**src/rtl/pipeline_pkg.sv**
```systemverilog
// rtl/pipeline_pkg.sv - shared writeback-stage types, funct3 load encodings and result select helper.

package pipeline_pkg;

  localparam int XLEN    = 64;
  localparam int REG_AW  = 5;

  typedef enum logic [1:0] {
    IDLE  = 2'd0,
    WRITE = 2'd1,
    HOLD  = 2'd2
  } wb_state_t;

  localparam logic [2:0] LB  = 3'b000;
  localparam logic [2:0] LH  = 3'b001;
  localparam logic [2:0] LW  = 3'b010;
  localparam logic [2:0] LD  = 3'b011;
  localparam logic [2:0] LBU = 3'b100;
  localparam logic [2:0] LHU = 3'b101;
  localparam logic [2:0] LWU = 3'b110;

  // Link beats load beats ALU: JAL/JALR never have mem_to_reg set, but the order is fixed regardless.
  function automatic logic [XLEN-1:0] select_wdata(
    input logic            link,
    input logic            mem_to_reg,
    input logic [XLEN-1:0] pc_plus4,
    input logic [XLEN-1:0] load_result,
    input logic [XLEN-1:0] alu_data
  );
    if (link) begin
      return pc_plus4;
    end else if (mem_to_reg) begin
      return load_result;
    end else begin
      return alu_data;
    end
  endfunction

endpackage

```
**src/rtl/load_align.sv**
```systemverilog
// rtl/load_align.sv - shifts a cache doubleword to the load byte offset and sign/zero extends by funct3.

module load_align
  import pipeline_pkg::*;
(
  input  logic [XLEN-1:0] loaded_data,
  input  logic [2:0]      addr_low,
  input  logic [2:0]      funct3,
  output logic [XLEN-1:0] result
);

  logic [XLEN-1:0] shifted;

  // Logical shift: bytes past the top of the doubleword come back as zero on misaligned access.
  assign shifted = loaded_data >> {addr_low, 3'b000};

  always_comb begin
    result = '0;
    case (funct3)
      LB:      result = {{56{shifted[7]}},  shifted[7:0]};
      LH:      result = {{48{shifted[15]}}, shifted[15:0]};
      LW:      result = {{32{shifted[31]}}, shifted[31:0]};
      LD:      result = shifted;
      LBU:     result = {56'd0, shifted[7:0]};
      LHU:     result = {48'd0, shifted[15:0]};
      LWU:     result = {32'd0, shifted[31:0]};
      default: result = '0;
    endcase
  end

endmodule

```
**src/rtl/writeback_stage.sv**
```systemverilog
// rtl/writeback_stage.sv - MEM/WB capture, register-file write, scoreboard release and retire counter.
// Optional WB_FORWARD_EN adds the fwd_valid/fwd_rd/fwd_data bypass outputs.

module writeback_stage
  import pipeline_pkg::*;
(
  input  logic              clk,
  input  logic              reset,
  input  logic              memory_done,
  input  logic [XLEN-1:0]   loaded_data,
  input  logic [XLEN-1:0]   alu_data,
  input  logic [XLEN-1:0]   pc_plus4,
  input  logic [REG_AW-1:0] rd,
  input  logic              reg_write,
  input  logic              mem_to_reg,
  input  logic              link,
  input  logic [2:0]        funct3,
  output logic              mem_wb_pipeline_valid,
  output logic              rf_we,
  output logic [REG_AW-1:0] rf_waddr,
  output logic [XLEN-1:0]   rf_wdata,
  output logic              scoreboard_clr,
  output logic [REG_AW-1:0] scoreboard_rd,
  output logic [XLEN-1:0]   retire_count
`ifdef WB_FORWARD_EN
  ,
  output logic              fwd_valid,
  output logic [REG_AW-1:0] fwd_rd,
  output logic [XLEN-1:0]   fwd_data
`endif
);

  wb_state_t         state_q, state_d;
  logic              valid_q, valid_d;
  logic              we_q, we_d;
  logic              clr_q, clr_d;
  logic [REG_AW-1:0] waddr_q, waddr_d;
  logic [XLEN-1:0]   wdata_q, wdata_d;
  logic [XLEN-1:0]   retire_q, retire_d;
  logic [XLEN-1:0]   load_result;

  load_align u_load_align (
    .loaded_data (loaded_data),
    .addr_low    (alu_data[2:0]),
    .funct3      (funct3),
    .result      (load_result)
  );

  always_ff @(posedge clk) begin
    if (reset) begin
      state_q  <= IDLE;
      valid_q  <= 1'b0;
      we_q     <= 1'b0;
      clr_q    <= 1'b0;
      waddr_q  <= '0;
      wdata_q  <= '0;
      retire_q <= '0;
    end else begin
      state_q  <= state_d;
      valid_q  <= valid_d;
      we_q     <= we_d;
      clr_q    <= clr_d;
      waddr_q  <= waddr_d;
      wdata_q  <= wdata_d;
      retire_q <= retire_d;
    end
  end

  // Outputs are computed for the state being entered, so every port comes straight from a flop.
  always_comb begin
    state_d  = state_q;
    valid_d  = 1'b0;
    we_d     = 1'b0;
    clr_d    = 1'b0;
    waddr_d  = waddr_q;
    wdata_d  = wdata_q;
    retire_d = retire_q;
    case (state_q)
      IDLE: begin
        if (memory_done) begin
          state_d  = WRITE;
          valid_d  = 1'b1;
          we_d     = reg_write && (rd != '0);
          clr_d    = reg_write;
          waddr_d  = rd;
          wdata_d  = select_wdata(link, mem_to_reg, pc_plus4, load_result, alu_data);
          retire_d = retire_q + 64'd1;
        end
      end
      WRITE, HOLD: begin
        // memory_done still high means the producer has not yet seen the ack; park without recapturing.
        if (memory_done) begin
          state_d = HOLD;
          valid_d = 1'b1;
        end else begin
          state_d = IDLE;
        end
      end
      default: state_d = IDLE;
    endcase
  end

  assign mem_wb_pipeline_valid = valid_q;
  assign rf_we                 = we_q;
  assign rf_waddr              = waddr_q;
  assign rf_wdata              = wdata_q;
  assign scoreboard_clr        = clr_q;
  assign scoreboard_rd         = waddr_q;
  assign retire_count          = retire_q;

`ifdef WB_FORWARD_EN
  logic fwd_valid_q, fwd_valid_d;

  always_comb begin
    fwd_valid_d = 1'b0;
    case (state_q)
      IDLE:        fwd_valid_d = memory_done && reg_write && (rd != '0);
      WRITE, HOLD: fwd_valid_d = memory_done && fwd_valid_q;
      default:     fwd_valid_d = 1'b0;
    endcase
  end

  always_ff @(posedge clk) begin
    if (reset) begin
      fwd_valid_q <= 1'b0;
    end else begin
      fwd_valid_q <= fwd_valid_d;
    end
  end

  assign fwd_valid = fwd_valid_q;
  assign fwd_rd    = waddr_q;
  assign fwd_data  = wdata_q;
`endif

endmodule
```
**config.mk**
```make
export PLATFORM = ihp-sg13g2
export DESIGN_NAME = writeback_stage
export DESIGN_NICKNAME = d
export VERILOG_FILES = /design/src/rtl/pipeline_pkg.sv /design/src/rtl/load_align.sv /design/src/rtl/writeback_stage.sv
export SDC_FILE = /design/constraint.sdc
export NUM_CORES = 1
export LEC_CHECK = 0
export ABC_AREA = 1
export BUFFER_PORTS_ARGS = -buffer_cell sg13g2_buf_2
export CORE_MARGIN = 22
export CORE_UTILIZATION = 45
export DETAILED_ROUTE_END_ITERATION = 12
export PLACE_DENSITY = 0.75
export SLEW_MARGIN = 10
export SYNTH_ARGS = -nofsm -noshare
export SYNTH_HDL_FRONTEND = slang
export SYNTH_SLANG_ARGS = --single-unit
export TNS_END_PERCENT = 5
```
**constraint.sdc**
```tcl
create_clock -name clk -period 5.7 [get_ports clk]
set_input_delay 0.285 -clock clk [delete_from_list [all_inputs] [get_ports clk]]
set_output_delay 0.285 -clock clk [all_outputs]
set_load 0.005 [all_outputs]
```
Yosys cells after proc, flatten, opt, wreduce, memory -nomap -nowiden
Cells that the tools add are included.
{"block": "word_totals", "output_inout_bits": 141, "regBits": 138}
{"block": "classes", "n_reduce_logical": 9, "n_bitwise": 3, "shift": 1, "eq_ne": 9, "mux": 7, "add_sub_neg": 1}
{"op": "64-bit one-hot mux with 7 select lines", "count": 1}
{"op": "64-bit two-way mux", "count": 2}
{"op": "64-bit by 1-bit adder with 64-bit output, second input constant", "count": 1}
{"op": "64-bit by 6-bit >> shifter with 64-bit output", "count": 1}
{"op": "3-bit == test, second input constant", "count": 3}
{"op": "3-bit by 2-bit == test with 1-bit output, second input constant", "count": 2}
{"op": "3-bit OR reduction", "count": 2}
{"op": "5-bit nonzero test", "count": 1}
{"op": "2-bit two-way mux", "count": 2}
{"op": "2-bit one-hot mux with 2 select lines", "count": 1}
{"op": "2-bit OR reduction", "count": 2}
{"op": "3-bit by 1-bit == test with 1-bit output, second input constant", "count": 1}
{"op": "3-bit zero test", "count": 1}
{"op": "1-bit NOT", "count": 3}
{"op": "2-bit by 1-bit == test with 1-bit output, second input constant", "count": 1}
{"op": "2-bit == test, second input constant", "count": 1}
{"op": "2-bit zero test", "count": 1}
{"op": "2-bit inequality test, second input constant", "count": 1}
{"op": "2-bit AND reduction", "count": 1}
{"op": "1-bit logical AND", "count": 1}
{"op": "1-bit two-way mux", "count": 1}

Logic depth before layout (Yosys ltp)
Gate-level depths: netlist (run 1).
{"block": "logic_depth", "word_depth": 4, "ltp_mapped": 23, "ltp_nobuf": 22}

By module
From an unflattened synthesis (run 1), not the netlist that was laid out.
{"block": "unflattened", "cells_unflattened": 1409, "area_unflattened_um2": 17646.9}
{"mod": "writeback_stage", "seq_area_each_um2": 6760.5, "instances": 1, "cells_each": 945, "area_each_um2": 13510.0}
{"mod": "load_align", "seq_area_each_um2": 0.0, "instances": 1, "cells_each": 464, "area_each_um2": 4136.8}

Least setup slack after synthesis (run 1)
No wires, ideal clock.
{"block": "synth_timing", "kind": "in2reg", "from": "input memory_done", "to": "register retire_q[40] (netlist: retire_count[40])", "slack_ns": 3.751, "cell_stages": 21, "arrival_ns": 1.811, "t_required_ns": 5.562, "path_cell_list": "nand2_2 -> buf_4 -> nor3_2 -> inv_2 -> nor2b_2 -> nand2_2 -> nor2b_2 -> nand2_2 -> nor2_2 -> nand2_2 -> nor2_2 -> nand2_2 -> nor3_2 -> nand2_2 -> nor2_2 -> nand2_2 -> nor2b_2 -> nand2_2 -> nor2_2 -> nand2_2 -> a221oi_1"}
{"item": "from (decl)", "line": "writeback_stage.sv:9", "rtl": "input logic memory_done,"}
{"item": "to (signal assigned)", "line": "writeback_stage.sv:65", "rtl": "retire_q <= retire_d;"}
{"item": "to (decl)", "line": "writeback_stage.sv:39", "rtl": "logic [XLEN-1:0] retire_q, retire_d;"}

Final worst setup path (run 1)
{"block": "layout_timing", "from": "register state_q[1]", "to": "register retire_q[60] (netlist: retire_count[60])"}
{"block": "layout_between", "elab_chain_len": 2}
{"item": "from (decl)", "line": "writeback_stage.sv:33", "rtl": "wb_state_t state_q, state_d;"}
{"item": "from (signal assigned)", "line": "writeback_stage.sv:59", "rtl": "state_q <= state_d;"}
{"item": "2-bit zero test", "line": "writeback_stage.sv:78", "rtl": "case (state_q)"}
{"item": "2-bit AND reduction (no source line)"}
No other way between the ends.
A chain may end at the register's enable or synchronous reset.

==> flow_summary.toml, run 1 <==
[sta]
fin_crit_ns = 2.42
finalHoldViolCount = 0
skew_ns = 0.0195
relSlewSlack_pct = 82.6
setup_viol = 0
rsz0062_at_grt = "false"
drv_fanout = 1
whs_ns = 0.0700
max_freq_mhz = 413
final.setup.worst_slack_ns = 3.28
tightest_slew_ns = 0.435
drv_slew = 0
fin_crit_sh_pct = 42.4
setup_tns_ns = 0

[setup_path]
critPathMaxFanout = 8
startpoint_type = "flop"
path_buf_inv = 0
crit_path_max_incr_delay_ns = 0.36
slowest_stage = "nand4_1"
worstPathArrival_ns = 2.66
critPathRequiredTime_ns = 5.94
crit_family = "simple AND/OR/NAND/NOR gates"
worst_path_most_repeated_cell = "nand4_1"
crit_type = "reg -> reg"
path_cells = "nor2_2, nand2_2, nor3_2, nand4_1, nor3_2, nand4_1, nor3_1, nand4_1, nor3_2, nand4_1, nor3_1, nand3_1, nand2_1, nor2_1"
end_kind = "flop"

[clock_network]
htree_num_levels = 5
cts_tree = "built"
cts_setup_buffers = 0
cts_root_buf = "buf_8"
cts.repair.resized = 0
clock_path_buffers = 3
clock_latency_ns = 0.38
path_clk_slew_ns = 0.03
cts_made_buffers = 49
postCtsHoldBufs = 0
cts.sinks = 138

[layout]
seqCellArea_mm2 = 0.00676
final_common_cell = "buf_2"
fill_cells = 2029
final_cell_mix = "buf_2, o21ai_1, a21oi_1"
multiInputGateArea_mm2 = 0.00839
final_net_count = 2018
areaGrowthSynthToFinish_pct = 35.8
antennaDiodeCount = 0
drive_above_1_share_pct = 23.0

[global_routing]
metal3_usage_pct = 21.6
grt.busiest_layer = "Metal2"
first_global_vias = 10700
grt_overflow = 0
grt_pass1_wl_mm = 77.0
use_metal4_pct = 0.862
grtUsageTotal_pct = 12.6
grt_start_max_net_pins = 17
grt_antenna_before_repair = 0
grt_util_metal2_pct = 28.6

[power_and_ir_drop]
switching_share_pct = 20.0
power.net_switching_mw = 0.585
power.share.combinational_pct = 11.6
peakVddDrop_uv = 4910
internal_power_mw = 2.34
clkPwrFrac_pct = 41.0
p_seq_share_pct = 47.4
p_per_area_mw_per_mm2 = 131
leakagePower_nw = 976

[floorplanning]
start_util_pct = 45.5
nWellTaps = 0
die-width_um = 235
fp-row-count = 50
die_h_um = 235
boundaryPins = 347
coreArea_mm2 = 0.0360
die-area_mm2 = 0.0552

[synthesis]
yosys.area.top_type = "dfrbpq_1"
synth_area_leaders = "dfrbpq_1, o21ai_1, a21oi_1, nand2_1, buf_1"
yosysSeqAreaShare_pct = 41.2
syn_avg_cell_area_um2 = 13.1
ys_ff_latch = 138
synth_ff_type = "dfrbpq_1"
synth_top_area_share_pct = 41.2
syn-instance-count = 1252
ys_warn_count = 1
syn_area_mm2 = 0.0164
yosysUniqueCellTypes = 30

[routing]
drc = 0
via_count = 10700
antenna_left = 0
wl_per_cell_um = 29.4
avgViaCountPerCell = 5.90
drt_iter0_markers = 807
first_pass_iters = 4
totalWireLength_mm = 53.5

[run]
max-cap-violations = 0

[min_path]
hp-class = "in -> reg"

[run_status]
violations = "fanout limit"
status = "finished with violations"

[placement]
dp.final_hpwl_mm = 45.1
gp_congestion = 0.633
place_ws_ns = 3.18
portBuffers = 346
==> registers in the layout (all words and copies together), names as in the netlist <==
name,flops
retire_count,64
rf_wdata,64
rf_waddr,5
state_q,2
mem_wb_pipeline_valid,1
rf_we,1
scoreboard_clr,1
==> cell type report <==
cell class	count	area share [%]
Clock inverter	10	0.244
Sequential cell	138	30.3
Inverter	93	2.28
Multi-Input combinational cell	920	37.7
Timing Repair Buffer	472	18.2
Tie cell	138	4.50
Clock buffer	49	6.75
==> power groups by stage <==
stage                     combinational, mW  sequential, mW  clock [mW]
after floorplan                       0.167            1.39           0
after CTS                             0.332            1.39        1.21
after global routing                  0.371            1.39        1.26
after global placement                0.327            1.40           0
after detailed placement              0.331            1.40           0
final                                 0.340            1.39        1.20
==> metrics by stage <==
step	instances	area, um2	power (mW)	util (%)
finish	1820	22300	2.93	61.8
global route	1820	22300	3.02	61.8
CTS	1820	22300	2.93	61.8
detailed placement	1761	20700	1.73	57.5
global placement	1761	20700	1.72	57.5
floorplan	1389	17400	1.56	-
==> cells in the mapped netlist (2+ instances only) <==
cell type / number
a21o_1: 26
a21oi_1: 177
a22oi_1: 30
and2_1: 9
and3_1: 4
buf_1: 99
dfrbpq_1: 138
inv_1: 92
mux2_1: 14
nand2_1: 130
nand2_2: 9
nand2b_1: 68
nand3_1: 40
nand4_1: 12
nor2_1: 80
nor2_2: 6
nor2b_1: 13
nor2b_2: 3
nor3_1: 68
nor3_2: 4
nor4_1: 4
o21ai_1: 215
xnor2_1: 3
xor2_1: 2
==> cells by family (layout without fill, tap and decap cells) <==
logic type | Yosys count | count (layout) | share of synthesized area, %
buf+inv | 193 | 624 | 7.57
flops | 138 | 138 | 41.2
mux | 14 | 14 | 1.55
other cells | 1 | 138 | 0.0443
xor+xnor | 5 | 5 | 0.443
simple gates | 452 | 452 | 23.4
compound gates | 449 | 449 | 25.8
==> layer usage <==
metal	vias up	wire [um]
Metal5	-	22
Metal4	4	3170
Metal2	4954	24400
Metal3	411	26000
Metal1	5376	-
==> worst register-to-register path, delay by kind of cell (launching register included) <==
family / cells / stage delay [ns]
AND/OR/NAND/NOR: 14 / 2.11
flip-flops: 1 / 0.18
==> final timing paths <==
kind         slack (ns)                       endpoint  depth (start not counted)                startpoint
max                3.28  retire_count[60]$_SDFFE_PP0P_                         14   state_q[1]$_SDFFE_PP0P_
min                0.07      scoreboard_clr$_SDFF_PP0_                          3                 reg_write
max reg2reg        3.28  retire_count[60]$_SDFFE_PP0P_                         14   state_q[1]$_SDFFE_PP0P_
min reg2reg        0.30       rf_waddr[2]$_SDFFE_PP0P_                          2  rf_waddr[2]$_SDFFE_PP0P_
Power figures use the tool's default switching activity.
==> inputs of run 2 (changes only) <==
Clock period 5.7 ns to 2.42 ns, I/O delays scaled along.
==> run 2 against run 1 <==
Sequential cell count unchanged. First-iteration DRC count rose by 30%. Largest cell class unchanged. Die area unchanged. Critical path depth rose by 7. Fmax is 8.2% higher. Wire length up 5.5%. The run still ends with fanout limit unresolved. Highest routed layer unchanged. Clock power up 140%. Sequential power up 140%. Clock skew down 0.0021 ns. Total power rose by 140%.
==> flow_summary.toml, run 2 (synthesis gave the netlist of run 1 again) <==
[clock_network]
clock_latency_ns = 0.38
path_clk_slew_ns = 0.02
cts_tree = "built"
cts_made_buffers = 49
cts.sinks = 138
clock_path_buffers = 3
htree_num_levels = 5
cts_root_buf = "buf_8"

[routing]
totalWireLength_mm = 56.5
drt_iter0_markers = 1046
via_count = 11300
dr_wl_metal4_mm = 3.77
wl_per_cell_um = 29.7
antenna_left = 0
route.metal3.wl_mm = 26.0
first_pass_iters = 5
drc = 0
wl_metal2_mm = 26.6
avgViaCountPerCell = 5.93

[run]
max-cap-violations = 0

[floorplanning]
start_util_pct = 45.5
nWellTaps = 0
die_h_um = 235
die-area_mm2 = 0.0552
fp-row-count = 50
coreArea_mm2 = 0.0360
die-width_um = 235
boundaryPins = 347

[setup_path]
endpoint = "retire_count[40]$_SDFFE_PP0P_"
r2r.worst_path.cells = 21
startpoint_type = "flop"
cp-startpoint = "state_q[1]$_SDFFE_PP0P_"
slowest_stage = "dfrbpq_1"
critPathMaxFanout = 4
r2r-start = "state_q[1]$_SDFFE_PP0P_"
worst_r2r_endpoint = "retire_count[40]$_SDFFE_PP0P_"
worst_path_most_repeated_cell = "nand2_2"
crit_path_max_incr_delay_ns = 0.19
worstPathArrival_ns = 2.47
critPathRequiredTime_ns = 2.65
end_kind = "flop"
crit_type = "reg -> reg"
path_cells = "nor2_2, nand2_2, nor3_2, inv_2, nor2b_2, nand2_2, nor2b_2, nand2_2, nor2_2, nand2_2, nor2_2, nand2_2, nor3_2, nand2_2, nor2_2, nand2_2, nor2b_2, nand2_2, nor2_2, nand2_2, a221oi_1"
r2r_slack_ns = 0.18

[sta]
drv_fanout = 1
max_freq_mhz = 447
final.setup.worst_slack_ns = 0.185
setup_viol = 0
rsz0062_at_grt = "true"
tightest_slew_ns = 0.479
finalHoldViolCount = 0
setup_tns_ns = 0
relSlewSlack_pct = 80.9
fin_crit_sh_pct = 92.4
drv_slew = 0
skew_ns = 0.0173
fin_crit_ns = 2.24
whs_ns = 0.0196

[placement]
dpl_cell_area_mm2 = 0.0207
placedCellCount = 1765
gp_congestion = 0.632
portBuffers = 346
dp.final_hpwl_mm = 45.4
place_ws_ns = 0.187

[power_and_ir_drop]
power_mw = 7.00
peakVddDrop_uv = 8960
leakagePower_nw = 934
p_per_area_mw_per_mm2 = 297

[layout]
areaGrowthSynthToFinish_pct = 43.5
final_net_count = 2096
post-route-util_pct = 65.3
drive_above_1_share_pct = 22.3
antennaDiodeCount = 0
multiInputGateArea_mm2 = 0.00841
fill_cells = 1885
seqCellArea_mm2 = 0.00676
final_common_cell = "buf_2"
final_cell_area_mm2 = 0.0235
final_cell_mix = "buf_2, o21ai_1, a21oi_1"
fin_cells = 1898

[global_routing]
grtUsageTotal_pct = 13.1
grt_start_max_net_pins = 17
grt_pass1_wl_mm = 80.6
first_global_vias = 10900
grt_antenna_before_repair = 0
grt_overflow = 0

[run_status]
status = "finished with violations"
violations = "fanout limit"

[min_path]
hp-class = "in -> reg"
min_path_cells = 3
-- run 2: cell types whose count changed in the layout (fill, tap and decap cells not counted), sizes merged --
cell,before,now
buf,521,526
dlygate4sd3,0,73
-- run 2: report_power, final --
group	switching [mW]	internal, mW	total (mW)
logic	0.496	0.382	0.877
clock network	0.877	1.97	2.85
registers	0.0469	3.22	3.27
total	1.42	5.58	7.00
-- run 2: repair_timing --
| item | 4_1_cts | 5_1_grt |
|---|---|---|
| hold buffers | 64 | 9 |
| endpoints found under the hold margin | 65 | 9 |
| endpoints found under the setup margin | 0 | 12 |
| setup buffers | 0 | 1 |
| resized for setup | 0 | 3 |
-- run 2: worst min path at each step --
stage / start / to
4_1_cts: alu_data[44] / rf_wdata[44]$_SDFFE_PP0P_
5_1_grt: alu_data[12] / rf_wdata[12]$_SDFFE_PP0P_
3_3_place_gp: reg_write / scoreboard_clr$_SDFF_PP0_
3_5_place_dp: retire_count[13]$_SDFFE_PP0P_ / retire_count[13]$_SDFFE_PP0P_
2_1_floorplan: reg_write / scoreboard_clr$_SDFF_PP0_
6_report: pc_plus4[61] / rf_wdata[61]$_SDFFE_PP0P_
-- run 2: layout make-up --
cell class              instances  area share, %
repair buffers                550           22.5
clock inverters                10          0.231
tie cells                     138           4.26
multi-input cells             920           35.7
inverters                      93           2.16
clock buffers                  49           6.39
flip-flops and latches        138           28.7
-- run 2: critical path, delay by kind of cell (launching register included) --
family	cells	cell delay [ns]
AOI/OAI and AO/OA	1	0.12
buffers and inverters	1	0.08
DFF	1	0.19
and+or+nand+nor	19	1.68
-- run 2: metal layers --
layer	vias up	share of wire, %	global-route usage (%)
Metal5	-	0.12	0
Metal3	494	46	21.7
Metal2	5203	47	31.2
Metal1	5543	-	-
Metal4	11	6.7	0.567
==> inputs of run 3 (changes only) <==
Settings changed: CELL_PAD_IN_SITES_DETAIL_PLACEMENT set to 0, CELL_PAD_IN_SITES_GLOBAL_PLACEMENT set to 2, CORE_UTILIZATION 45 to 31, PLACE_DENSITY 0.75 to 0.86.
==> run 3 against run 2 <==
The flow still finishes with violations (fanout limit). Clock skew fell by 0.0078 ns. Non-clock buffer count down 4. Register-to-register slack better by 0.05 ns. Die area up 36%. Hold slack better by 0.015 ns. Clock power about the same. Total power grew 0.15%. Sequential power about the same. Global-route usage fell by 3.1 points. Fmax is 2.3% higher. Critical path depth down 5. Largest power group unchanged. Via count shrank 5.1%.
==> flow_summary.toml, run 3 (synthesis gave the netlist of run 1 again) <==
[routing]
first_pass_iters = 4
via_count = 10700
drt_iter0_markers = 500
wl_per_cell_um = 31.2
totalWireLength_mm = 59.1
drc = 0
antenna_left = 0
avgViaCountPerCell = 5.64

[layout]
post-route-util_pct = 45.1
antennaDiodeCount = 0
seqCellArea_mm2 = 0.00676
multiInputGateArea_mm2 = 0.00839
final_common_cell = "buf_2"
fill_cells = 3300
final_cell_mix = "buf_2, o21ai_1, a21oi_1"
drive_above_1_share_pct = 22.2
final_net_count = 2092
fin_cells = 1894
areaGrowthSynthToFinish_pct = 43.2

[sta]
fin_crit_sh_pct = 90.2
rsz0062_at_grt = "false"
relSlewSlack_pct = 72.2
setup_tns_ns = 0
finalHoldViolCount = 0
tightest_slew_ns = 0.696
skew_ns = 0.00949
whs_ns = 0.0342
fin_crit_ns = 2.18
max_freq_mhz = 458
drv_slew = 0
setup_viol = 0
drv_fanout = 1

[power_and_ir_drop]
peakVddDrop_uv = 4860
power_mw = 7.01
p_per_area_mw_per_mm2 = 298
leakagePower_nw = 1920

[setup_path]
end_kind = "flop"
critPathMaxFanout = 5
crit_type = "reg -> reg"
startpoint_type = "flop"
critPathRequiredTime_ns = 2.67
worstPathArrival_ns = 2.43

[clock_network]
cts_tree = "built"
clock_path_buffers = 3
htree_num_levels = 5
cts_root_buf = "buf_8"
clock_latency_ns = 0.37
cts_made_buffers = 49
path_clk_slew_ns = 0.03
cts.sinks = 138

[floorplanning]
coreArea_mm2 = 0.0521
die-width_um = 274
die-area_mm2 = 0.0751
die_h_um = 274
start_util_pct = 31.5
nWellTaps = 0
fp-row-count = 60
boundaryPins = 347

[placement]
portBuffers = 346
gp_congestion = 0.615
dp.final_hpwl_mm = 49.7
placedCellCount = 1760

[global_routing]
first_global_vias = 11200
grt_start_max_net_pins = 17
grt_pass1_wl_mm = 84.1
grt_overflow = 0
grtUsageTotal_pct = 10.0
grt_antenna_before_repair = 0

[run_status]
status = "finished with violations"
violations = "fanout limit"

[min_path]
hp-class = "in -> reg"

[run]
max-cap-violations = 0
run 3: cell types whose count changed in the layout (fill, tap and decap cells not counted), sizes merged:
cell and delta:
buf -5, dlygate4sd3 +1
run 3: per-layer routing:
metal   part of all wire, %  wire [um]  track usage [%]
Metal4                  3.0       1800            0.217
Metal3                   50      29500             18.1
Metal2                   47      27900             22.2
Metal5               0.0034          2                0
run 3: layout make-up:
cell class / instances / area share, %
clock buffers: 49 / 6.40
clock inverters: 10 / 0.232
inverters: 93 / 2.16
multi-input cells: 920 / 35.7
flip-flops and latches: 138 / 28.8
tie cells: 138 / 4.26
repair buffers: 546 / 22.4
run 3: critical path: stages, from the launching register on:
cell and delay (ns):
dfrbpq_1 0.22, nand4_1 0.27, nor3_1 0.17, nand3_1 0.12, inv_1 0.06, and3_1 0.14, nand2b_1 0.08, nand2b_1 0.11
nor2b_1 0.09, nand2_1 0.08, nor2b_1 0.15, buf_1 0.16, nand2_1 0.06, nor2b_1 0.09, nand3_1 0.11, o21ai_1 0.11
a21oi_1 0.05
run 3: worst paths after layout:
path,from,end,slack [ns],depth (start not counted)
max,retire_count[31]$_SDFFE_PP0P_,retire_count[53]$_SDFFE_PP0P_,0.24,16
max reg2reg,retire_count[31]$_SDFFE_PP0P_,retire_count[53]$_SDFFE_PP0P_,0.24,16
min,alu_data[53],rf_wdata[53]$_SDFFE_PP0P_,0.03,4
min reg2reg,retire_count[39]$_SDFFE_PP0P_,retire_count[39]$_SDFFE_PP0P_,0.30,2
run 3: stage by stage:
| step | area [um2] | setup slack, ns |
|---|---|---|
| 3_3_place_gp | 20700 | 0.218 |
| 4_1_cts | 23300 | 0.193 |
| 3_5_place_dp | 20700 | 0.201 |
| 2_1_floorplan | 17400 | 0.512 |
| 5_1_grt | 23500 | 0.00111 |
| 6_report | 23500 | 0.236 |
run 3: what timing repair did:
action,CTS,global route
setup buffers,0,1
hold endpoints to repair,70,8
hold buffers,66,8
gates resized for setup,0,0
endpoints found under the setup margin,0,2
run 3: where the power goes:
part	total, mW	switching (mW)	internal [mW]
logic	0.885	0.504	0.381
clock network	2.85	0.879	1.97
registers	3.27	0.0467	3.22
